$ cat src/rtl/watchdog_timer.sv
// Host-kicked watchdog: fires a pulse_cycles-wide int_reset when not kicked within timeout_cycles.
// Commands land on the edge after wr_strobe; outputs are decoded straight from registered state.
module watchdog_timer #(
    parameter int unsigned timeout_cycles = 1000000,
    parameter int unsigned warn_cycles    = 65536,
    parameter int unsigned pulse_cycles   = 4
) (
    input  logic       clk,
    input  logic       reset,
    input  logic       wr_strobe,
    input  logic [7:0] wr_data,
    output logic       int_reset,
    output logic       armed,
    output logic       warning,
    output logic       unlock_pending
);

    localparam int CW = $clog2(timeout_cycles + 1);
    localparam int PW = $clog2(pulse_cycles + 1);

    localparam logic [CW-1:0] RELOAD     = CW'(timeout_cycles - 1);
    localparam logic [CW-1:0] WARN_TH    = CW'(warn_cycles);
    localparam logic [PW-1:0] PULSE_LAST = PW'(pulse_cycles - 1);

    localparam logic [7:0] CMD_KICK   = 8'hA5;
    localparam logic [7:0] CMD_SWRST  = 8'hE1;
    localparam logic [7:0] CMD_UNLOCK = 8'h5A;
    localparam logic [7:0] CMD_DISARM = 8'h3C;

    typedef enum logic [1:0] {
        DISARMED = 2'd0,
        ARMED    = 2'd1,
        FIRE     = 2'd2
    } state_t;

    state_t          state, state_nxt;
    logic [CW-1:0]   count, count_nxt;
    logic [PW-1:0]   pcnt, pcnt_nxt;
    logic [7:0]      ucnt, ucnt_nxt;
    logic            pend, pend_nxt;

    logic            is_kick, is_swrst, is_disarm, enter_fire;

    assign is_kick   = wr_strobe && (wr_data == CMD_KICK);
    assign is_swrst  = wr_strobe && (wr_data == CMD_SWRST);
    assign is_disarm = wr_strobe && (wr_data == CMD_DISARM) && pend;

    always_ff @(posedge clk or posedge reset) begin
        if (reset) begin
            state <= DISARMED;
            count <= '0;
            pcnt  <= '0;
            ucnt  <= '0;
            pend  <= 1'b0;
        end else begin
            state <= state_nxt;
            count <= count_nxt;
            pcnt  <= pcnt_nxt;
            ucnt  <= ucnt_nxt;
            pend  <= pend_nxt;
        end
    end

    always_comb begin
        state_nxt  = state;
        count_nxt  = count;
        pcnt_nxt   = pcnt;
        ucnt_nxt   = ucnt;
        pend_nxt   = pend;
        enter_fire = 1'b0;

        // Any write resolves the unlock window; 0xFF means this is the 256th idle cycle.
        if (wr_strobe) begin
            pend_nxt = (wr_data == CMD_UNLOCK);
            ucnt_nxt = 8'd0;
        end else if (pend) begin
            ucnt_nxt = ucnt + 8'd1;
            if (ucnt == 8'hFF) begin
                pend_nxt = 1'b0;
            end
        end

        case (state)
            DISARMED: begin
                if (is_swrst) begin
                    enter_fire = 1'b1;
                end else if (is_kick) begin
                    state_nxt = ARMED;
                    count_nxt = RELOAD;
                end
            end
            ARMED: begin
                // Host commands outrank expiry in the same cycle.
                if (is_swrst) begin
                    enter_fire = 1'b1;
                end else if (is_kick) begin
                    count_nxt = RELOAD;
                end else if (is_disarm) begin
                    state_nxt = DISARMED;
                end else if (count == '0) begin
                    enter_fire = 1'b1;
                end else begin
                    count_nxt = count - 1'b1;
                end
            end
            FIRE: begin
                if (pcnt == PULSE_LAST) begin
                    state_nxt = DISARMED;
                end else begin
                    pcnt_nxt = pcnt + 1'b1;
                end
            end
            default: begin
                state_nxt = DISARMED;
            end
        endcase

        if (enter_fire) begin
            state_nxt = FIRE;
            pcnt_nxt  = '0;
            pend_nxt  = 1'b0;
        end
    end

    assign int_reset      = (state == FIRE);
    assign armed          = (state == ARMED);
    assign warning        = (state == ARMED) && (count < WARN_TH);
    assign unlock_pending = pend;

endmodule

$ cat config.mk
export PLATFORM = ihp-sg13g2
export DESIGN_NAME = watchdog_timer
export DESIGN_NICKNAME = d
export VERILOG_FILES = /design/src/rtl/watchdog_timer.sv
export SDC_FILE = /design/constraint.sdc
export NUM_CORES = 1
export LEC_CHECK = 0
export BUFFER_PORTS_ARGS = -buffer_cell sg13g2_buf_2
export CORE_MARGIN = 25
export CORE_UTILIZATION = 40
export DETAILED_ROUTE_END_ITERATION = 8
export RECOVER_POWER = 100
export SLEW_MARGIN = 20
export SYNTH_ARGS = -nofsm -noshare
export SYNTH_HDL_FRONTEND = slang
export SYNTH_SLANG_ARGS = --single-unit
$ cat constraint.sdc
create_clock -name clk -period 3.25 [get_ports clk]
set_input_delay 0.4875 -clock clk [delete_from_list [all_inputs] [get_ports clk]]
set_output_delay 0.4875 -clock clk [all_outputs]
set_load 0.05 [all_outputs]
After elaboration in Yosys (flattened, before gate mapping). Cells that the tools add are included.

Output and inout bits: 4. Register bits after elaboration: 34. Bits in writable memories: 0. Bits in latches: 0. Logic and storage cells: 72. Memories kept: 0. ROM bits: 0.

$add $sub $neg: 3. Equal/unequal tests: 20. Bitwise logic cells: 0. Multipliers: 0. $lt $le $gt $ge: 1. Divide/modulo/power cells: 0. Shifts and indexed selects: 0. Muxes and demuxes: 30. Reductions and logical operators: 13.

Operators by type and width (number): $mux 20 (6); $pmux 20 s2 (1); $eq 8x8->1 const B (3); $logic_not 20->1 (1); $lt 20x17->1 const B (1); $sub 20x1->20 const B (1); $mux 8 (2); $mux 2 (7); $ne 3x3->1 const B (4); $reduce_and 6->1 (2); $mux 1 (9); $mux 3 (3); $add 8x1->8 const B (1); $eq 8x6->1 const B (1); $eq 8x7->1 const B (1); $ne 2x2->1 const B (4); $ne 3x1->1 const B (2); $ne 3x2->1 const B (2); $pmux 2 s3 (1); $reduce_bool 2->1 (3); $logic_and 1x1->1 (5); $add 3x1->3 const B (1); $eq 3x2->1 const B (1); $eq 2x1->1 const B (1); 4 further kinds (4).

Logic depth before layout (Yosys ltp). Gate-level depths: netlist (run 1).

Depth after elaboration: 9. Gate-level depth with buffers: 8. Mapped depth without buffers: 6.

Worst setup path after synthesis (run 1). No wires, ideal clock.

Path kind: register to output. Start point: register state[0]. End point: output port warning. Data arrival time: 1.283 ns. Required time: 2.762 ns. Cell stages (with the launch flop): 4. Setup slack: 1.480 ns. Buffers on the path: 0. Path through: dfrbpq_1 nor2b_1 nand2_1 nor3_1.

Longest elaborated chain between the ends: 2.

Ends and longest elaborated chain: from (decl) (line 36) `state_t state, state_nxt;`; from (signal assigned) (line 56) `state <= state_nxt;`; $eq 2x1->1; via armed (line 13) `output logic armed,`; $logic_and 1x1->1 (line 127) `assign warning = (state == ARMED) && (count < WARN_TH);`; to (decl) (line 14) `output logic warning,`.

The timed path passes the listed nets, and every way through them passes these cells.

Worst setup path after layout (run 1).
Start point: input port wr_strobe. End point: register count[6].

Longest elaborated chain between the ends: 4. Elaborated cells on any way between the ends: 13.

Ends and longest elaborated chain: from (decl) (line 10) `input logic wr_strobe,`; $logic_and 1x1->1, on equally long branches (line 46, 44); $logic_and 1x1->1 / $mux 20 (equally long branches) (line 46, 96); $ne 3x3->1 (no line) / $mux 20 (equally long branches); $reduce_and 6->1 (no line) / $pmux 20 s2 (equally long branches); to (signal assigned) (line 57) `count <= count_nxt;`; to (decl) (line 37) `logic [CW-1:0] count, count_nxt;`.

Parallel ways exist; a longest one is shown, timed or not. The select of a mux whose other input is x is not followed. A chain may end at the register's enable or synchronous reset.

==> impl_metrics.csv, run 1 <==
group,metric,value,unit
route,route.detailed.drc,0,
worst_hold_path,min_path_cells,2,
cts,post_cts_setup_inserts,0,
setup_path,cp_data_required_time,3.35,ns
cts,root_buffer,"sg13g2_buf_4",
setup_path,critical-path-top-delay-family,"simple AND/OR/NAND/NOR gates",
cells_and_area,final_design_area_no_fill,3650,um^2
setup_path,startpoint,"wr_strobe",
route,initial_drt_pass_iterations,4,
job,max-cap-violations,0,
worst_hold_path,hold_path.startpoint,"pcnt[2]$_DFFE_PP0P_",
cells_and_area,drive_above_1_share,0.0714,
grt,globalRouteTotalUtil,0.0411,
cells_and_area,fill_cells,491,
timing,final_ws_setup,1.27,ns
floorplan,initial_utilization,0.425,
cts,clock_tree_from_tritoncts,"built",
placed_design,hpwl,3.96,mm
cts,clock_sink_count,34,
placed_design,routabilityCongestion,0.453,
floorplan,ioPinCount,15,
cts,worst_skew_pair.late_latency,0.22,ns
cts,cts.htree.levels,3,
route,drtIter0Drc,102,
route,wl_per_cell,21.1,um
setup_path,path_class,"in -> reg",
power_and_ir_drop,power_per_cell_area,283,nW/um^2
timing,timing.setup.tns,0,ns
timing,maximum_frequency_from_static_timing_analysis,0.504,GHz
setup_path,length_in_cells_of_the_worst_reg_to_reg_path,7,
status,outcome,"completed",
cts,worst_setup_hold_path_clk_slew,0.04,ns
setup_path,worst_r2r_startpoint,"count[0]$_DFFE_PP0P_",
timing,report.final.hold_viol_count,0,
synth,synth_nets,230,
floorplan,fp.coreArea,7930,um^2
cells_and_area,design.final.nets,259,
grt,grt_antenna_before_repair,0,
synth,synth-seq-area-share,0.494,
synth,gate_count_post_synth,219,
setup_path,timing.critical_path.from_type,"input pin",
timing,rsz0062_at_grt,"false",
timing,setup_violations,0,
timing,finalWorstPathRequiredPeriod,1.98,ns
timing,timing.final.crit_share,0.610,
route,route.final.wire_length,5.33,mm
synth,yosysWarningCount,1,
timing,worst_slew_margin_rel,0.836,
route,antenna_left,0,
setup_path,worstPathCellList,"buf_1, nand2b_1, nor4_1, a21oi_1, a221oi_1, and2_1, buf_1, a21o_1",
floorplan,placementRows,23,
synth,synth_area,3370,um^2
grt,global_route.overflow_total,0,
timing,fanout_violations,0,
setup_path,crit_top_cell,"sg13g2_buf_1",
timing,finalMaxSlewViolations,0,
setup_path,worst-path-max-fanout,7,
cts,post_cts_hold_buffer_count,0,
placed_design,dp_slack,1.19,ns
cts,tritoncts.num_buffers,9,
setup_path,critPathSlowestCell,"sg13g2_nor4_1",
cells_and_area,area_growth_syn_to_layout,8.40,%
route,viasPerCell,6.28,
setup_path,critical_path.max_stage_delay,0.38,ns
setup_path,data_arrival_time_at_the_worst_slack_endpoint,2.09,ns
synth,synth_cell_type_count,29,
timing,worst_max_slew_pin_slew,0.411,ns
floorplan,fp.dieH,142,um
power_and_ir_drop,leakage,278,nW
synth,avgSynthCellArea,15.4,um^2
route,route.vias.total,1583,
cells_and_area,diodes,0,
floorplan,die-width,142,um
timing,worst_clock_skew,0.00354,ns
grt,grt_pass1_vias,1645,
grt,global_route_wire_length_before_repair,9.28,mm
cts,max_clock_buf_depth,2,
setup_path,worst-path-stages,8,
floorplan,die_footprint,20100,um^2
grt,grt_start_max_net_pins,9,
placed_design,buffer_ports.inserted,14,
setup_path,worst_setup_path_end_kind,"flip-flop",
worst_hold_path,min-delay-path-class,"reg -> reg",
timing,worst_hold_slack,0.302,ns
synth,ys_seq_elements,34,
cts,post_cts_resized,0,
floorplan,well_tap_count,0,
power_and_ir_drop,maximum_resistive_drop_on_vdd,1.89,mV
setup_path,critPathBufInv,2,
placed_design,detailed_place.area,3510,um^2
through the flow:
| stage | power, W | utilization | cells |
|---|---|---|---|
| 2_1_floorplan | 0.000792 | - | 219 |
| 3_3_place_gp | 0.000825 | 0.443 | 237 |
| 3_5_place_dp | 0.000828 | 0.443 | 237 |
| 4_1_cts | 0.00104 | 0.464 | 252 |
| 5_1_grt | 0.00109 | 0.461 | 252 |
| 6_report | 0.00103 | 0.461 | 252 |
layout make-up:
type,instances,area [um^2],share of cell area
Sequential cell,34,1670,0.456
Clock inverter,6,32.7,0.00894
Inverter,22,120,0.0328
Clock buffer,9,131,0.0357
Timing Repair Buffer,24,191,0.0521
Multi-Input combinational cell,157,1520,0.415
flip-flops by register name, summed over array words and instances (netlist names):
signal	count
count	20
pcnt	3
ucnt	8
state	2
unlock_pending	1
where the power goes:
group | switching, W | total, W | internal, W
logic | 0.0000600 | 0.000114 | 0.0000544
registers | 0.0000475 | 0.000709 | 0.000661
clock network | 0.000104 | 0.000211 | 0.000107
layout by cell type (no fill, tap or decap), types with 2 or more instances in the layout:
master / count
sg13g2_a21o_1: 10
sg13g2_a21oi_1: 14
sg13g2_a221oi_1: 2
sg13g2_a22oi_1: 5
sg13g2_and2_1: 4
sg13g2_and4_1: 2
sg13g2_buf_1: 15
sg13g2_buf_2: 9
sg13g2_buf_4: 9
sg13g2_dfrbpq_1: 34
sg13g2_inv_1: 28
sg13g2_nand2_1: 16
sg13g2_nand2b_1: 9
sg13g2_nand3_1: 5
sg13g2_nand3b_1: 4
sg13g2_nand4_1: 4
sg13g2_nor2_1: 25
sg13g2_nor2b_1: 5
sg13g2_nor3_1: 9
sg13g2_nor4_1: 9
sg13g2_o21ai_1: 21
sg13g2_or3_1: 2
sg13g2_xnor2_1: 4
sg13g2_xor2_1: 4
worst paths after layout:
kind / to / slack [ns]
hold reg to reg: pcnt[2]$_DFFE_PP0P_ / 0.30
min in group asynchronous: ucnt[3]$_DFFE_PP0P_ / 0.58
setup / recovery: count[6]$_DFFE_PP0P_ / 1.27
setup reg to reg: count[6]$_DFFE_PP0P_ / 1.61
hold / removal: pcnt[2]$_DFFE_PP0P_ / 0.30
max in group asynchronous: count[6]$_DFFE_PP0P_ / 1.86
Yosys cell counts (all sizes together):
library cell	n	area (um^2)
or2	1	9.07
buf	6	56.2
nand4	4	43.5
and3	1	12.7
and4	2	29.0
o21ai	21	191
nand3b	4	50.8
dfrbpq	34	1670
nor2	25	181
xor2	4	58.1
or3	2	25.4
a221oi	2	29.0
nor3	9	81.6
a22oi	5	54.2
nor2b	5	45.4
and2	4	36.3
a21oi	14	127
or4	1	14.5
xnor2	4	58.1
inv	22	120
nor4	9	109
nand3	5	45.4
a21o	10	127
nand2	16	120
nand2b	9	81.6
worst reg2reg max path, stage delays in order, from the launching register on:
cell             delay (ns)
sg13g2_dfrbpq_1        0.22
sg13g2_nor3_1          0.25
sg13g2_and4_1          0.27
sg13g2_and2_1          0.14
sg13g2_a221oi_1        0.18
sg13g2_and2_1          0.20
sg13g2_buf_1           0.15
sg13g2_a21o_1          0.13
cell families (layout without fill, tap and decap cells):
logic type             after synthesis  count (layout)  synth area share
buffers and inverters               28              61            0.0522
XOR/XNOR                             8               8            0.0344
AND/OR/NAND/NOR                     97              97             0.263
flip-flops                          34              34             0.494
AO/OA/AOI/OAI                       52              52             0.157
routing by layer:
layer | routed length (um) | share of wire | global-route usage
Metal2 | 2860 | 0.54 | 0.105
Metal5 | 0 | 0 | 0
Metal4 | 118 | 0.022 | 0.000697
Metal3 | 2350 | 0.44 | 0.0639
Power figures use the tool's default switching activity.
==> inputs of run 2 (changes only) <==
==> constraint.sdc (replaced) <==
create_clock -name clk -period 1.7 [get_ports clk]
set_input_delay 0.255 -clock clk [delete_from_list [all_inputs] [get_ports clk]]
set_output_delay 0.255 -clock clk [all_outputs]
set_load 0.05 [all_outputs]
==> impl_metrics.csv, run 2 (same netlist as run 1, synthesis figures left out) <==
group,metric,value,unit
timing,timing.final.crit_share,0.897,
setup_path,worst_setup_path_end_kind,"flip-flop",
cells_and_area,area_growth_syn_to_layout,9.96,%
floorplan,ioPinCount,15,
timing,maximum_frequency_from_static_timing_analysis,0.656,GHz
setup_path,timing.critical_path.from_type,"flip-flop",
timing,final_ws_setup,0.175,ns
grt,global_route_wire_length_before_repair,9.19,mm
cells_and_area,largest_register_ff_count,20,
setup_path,data_arrival_time_at_the_worst_slack_endpoint,1.63,ns
power_and_ir_drop,power.share.switching,0.200,
route,route.final.wire_length,5.44,mm
power_and_ir_drop,comb_power_share,0.110,
route,route.detailed.drc,0,
cells_and_area,drive_above_1_share,0.0856,
setup_path,worst_r2r_startpoint,"count[5]$_DFFE_PP0P_",
route,viasPerCell,6.13,
cells_and_area,diodes,0,
cts,tritoncts.num_buffers,9,
route,metal3_wirelength,2.36,mm
setup_path,critPathSlowestCell,"sg13g2_nor4_1",
floorplan,placementRows,23,
power_and_ir_drop,portion_of_total_power_attributed_to_sequential_cells,0.689,
cts,post_cts_setup_inserts,0,
route,routed-wl-metal4,80,um
timing,rsz0062_at_grt,"false",
status,outcome,"completed",
setup_path,critical-path-top-delay-family,"simple AND/OR/NAND/NOR gates",
power_and_ir_drop,pwr-share-clk,0.201,
placed_design,routabilityCongestion,0.453,
setup_path,crit_top_cell,"sg13g2_and2_1",
power_and_ir_drop,maximum_resistive_drop_on_vdd,2.80,mV
cts,root_buffer,"sg13g2_buf_4",
route,wl_per_cell,21.2,um
timing,finalWorstPathRequiredPeriod,1.52,ns
worst_hold_path,hold_path.startpoint,"wr_strobe",
cts,worst_skew_pair.late_latency,0.22,ns
cts,clock_tree_from_tritoncts,"built",
route,drtIter0Drc,79,
route,initial_drt_pass_iterations,4,
timing,setup_violations,0,
timing,worst_max_slew_pin_slew,0.266,ns
setup_path,startpoint,"count[5]$_DFFE_PP0P_",
floorplan,die_footprint,20100,um^2
route,route.vias.total,1576,
cts,post_cts_resized,0,
floorplan,die-width,142,um
setup_path,cp_data_required_time,1.81,ns
floorplan,fp.dieH,142,um
cells_and_area,most_flops_register,"count",
setup_path,worst-path-max-fanout,7,
grt,grt_start_max_net_pins,9,
setup_path,path_class,"reg -> reg",
power_and_ir_drop,power_report.internal_total,0.00157,W
cells_and_area,final-seq-area,1670,um^2
floorplan,well_tap_count,0,
timing,worst_slew_margin_rel,0.894,
floorplan,initial_utilization,0.425,
timing,report.final.hold_viol_count,0,
job,max-cap-violations,0,
worst_hold_path,min-delay-path-class,"in -> reg",
grt,grt_pass1_vias,1557,
cts,worst_setup_hold_path_clk_slew,0.04,ns
placed_design,buffer_ports.inserted,14,
grt,global_route.overflow_total,0,
route,antenna_left,0,
cells_and_area,design.final.nets,264,
placed_design,dp_slack,0.146,ns
route,wirelength_metal2,3.00,mm
setup_path,critPathBufInv,1,
grt,globalRouteTotalUtil,0.0407,
floorplan,fp.coreArea,7930,um^2
setup_path,critical_path.max_stage_delay,0.27,ns
cells_and_area,mostFrequentLayoutCell,"sg13g2_dfrbpq_1",
timing,finalMaxSlewViolations,0,
power_and_ir_drop,switching_power,0.000393,W
grt,grt_antenna_before_repair,0,
cells_and_area,multi_input_area,1530,um^2
cts,cts.htree.levels,3,
cts,clock_sink_count,34,
cells_and_area,layout.cells.most_common_list,"sg13g2_dfrbpq_1, sg13g2_inv_1, sg13g2_nor2_1, sg13g2_o21ai_1, sg13g2_buf_1",
cells_and_area,fill_cells,495,
setup_path,worstPathCellList,"nor4_1, and4_1, and2_1, a221oi_1, and2_1, buf_1, a21o_1",
power_and_ir_drop,leakage,275,nW
cts,post_cts_hold_buffer_count,0,
timing,timing.setup.tns,0,ns
placed_design,hpwl,4.14,mm
power_and_ir_drop,power_per_cell_area,531,nW/um^2
cells_and_area,biggestRegsByFlops,"count x20, ucnt x8, pcnt x3",
cts,max_clock_buf_depth,2,
timing,fanout_violations,0,
timing,worst_clock_skew,0.00514,ns
==> run 2: power groups by stage <==
| stage | combinational (W) | clock, W | sequential, W |
|---|---|---|---|
| after floorplan | 0.000171 | 0 | 0.00134 |
| after global placement | 0.000214 | 0 | 0.00136 |
| after detailed placement | 0.000216 | 0 | 0.00137 |
| after CTS | 0.000217 | 0.000409 | 0.00136 |
| after global routing | 0.000245 | 0.000443 | 0.00137 |
| final | 0.000216 | 0.000396 | 0.00136 |
==> run 2: final timing paths <==
kind                                              to  slack, ns  cells past startpoint
max in group asynchronous       state[0]$_DFFE_PP0P_       0.99                      3
worst min-delay path             ucnt[7]$_DFFE_PP0P_       0.19                      2
worst max register to register  count[6]$_DFFE_PP0P_       0.18                      7
min in group asynchronous       state[1]$_DFFE_PP0P_       0.40                      2
worst min register to register   pcnt[2]$_DFFE_PP0P_       0.30                      2
worst max-delay path            count[6]$_DFFE_PP0P_       0.18                      7
==> run 2: stage by stage <==
step	cell area (um^2)	util	cells	hold slack, ns	total power, W
after floorplan	3370	-	219	0.267	0.00151
after global placement	3560	0.449	242	0.289	0.00158
after detailed placement	3560	0.449	242	0.287	0.00158
after CTS	3720	0.470	257	0.184	0.00198
after global routing	3710	0.468	257	0.177	0.00206
final	3710	0.468	257	0.195	0.00197
==> run 2: worst reg2reg max path, stage delays in order (launching register included) <==
cell and delay [ns]:
sg13g2_dfrbpq_1 0.20, sg13g2_nor4_1 0.27, sg13g2_and4_1 0.25, sg13g2_and2_1 0.13, sg13g2_a221oi_1 0.10, sg13g2_and2_1 0.18
sg13g2_buf_1 0.16, sg13g2_a21o_1 0.13
==> run 2: routing by layer <==
| layer | vias up | part of all wire | GRT usage |
|---|---|---|---|
| Metal2 | 697 | 0.55 | 0.107 |
| Metal3 | 24 | 0.43 | 0.0608 |
| Metal5 | - | 0 | 0 |
| Metal1 | 855 | - | - |
| Metal4 | 0 | 0.015 | 0 |
==> run 2: area by class of cell <==
class / instances / share of cell area
Timing Repair Buffer: 29 / 0.0627
Clock inverter: 6 / 0.00881
Sequential cell: 34 / 0.449
Clock buffer: 9 / 0.0352
Multi-Input combinational cell: 157 / 0.412
Inverter: 22 / 0.0323
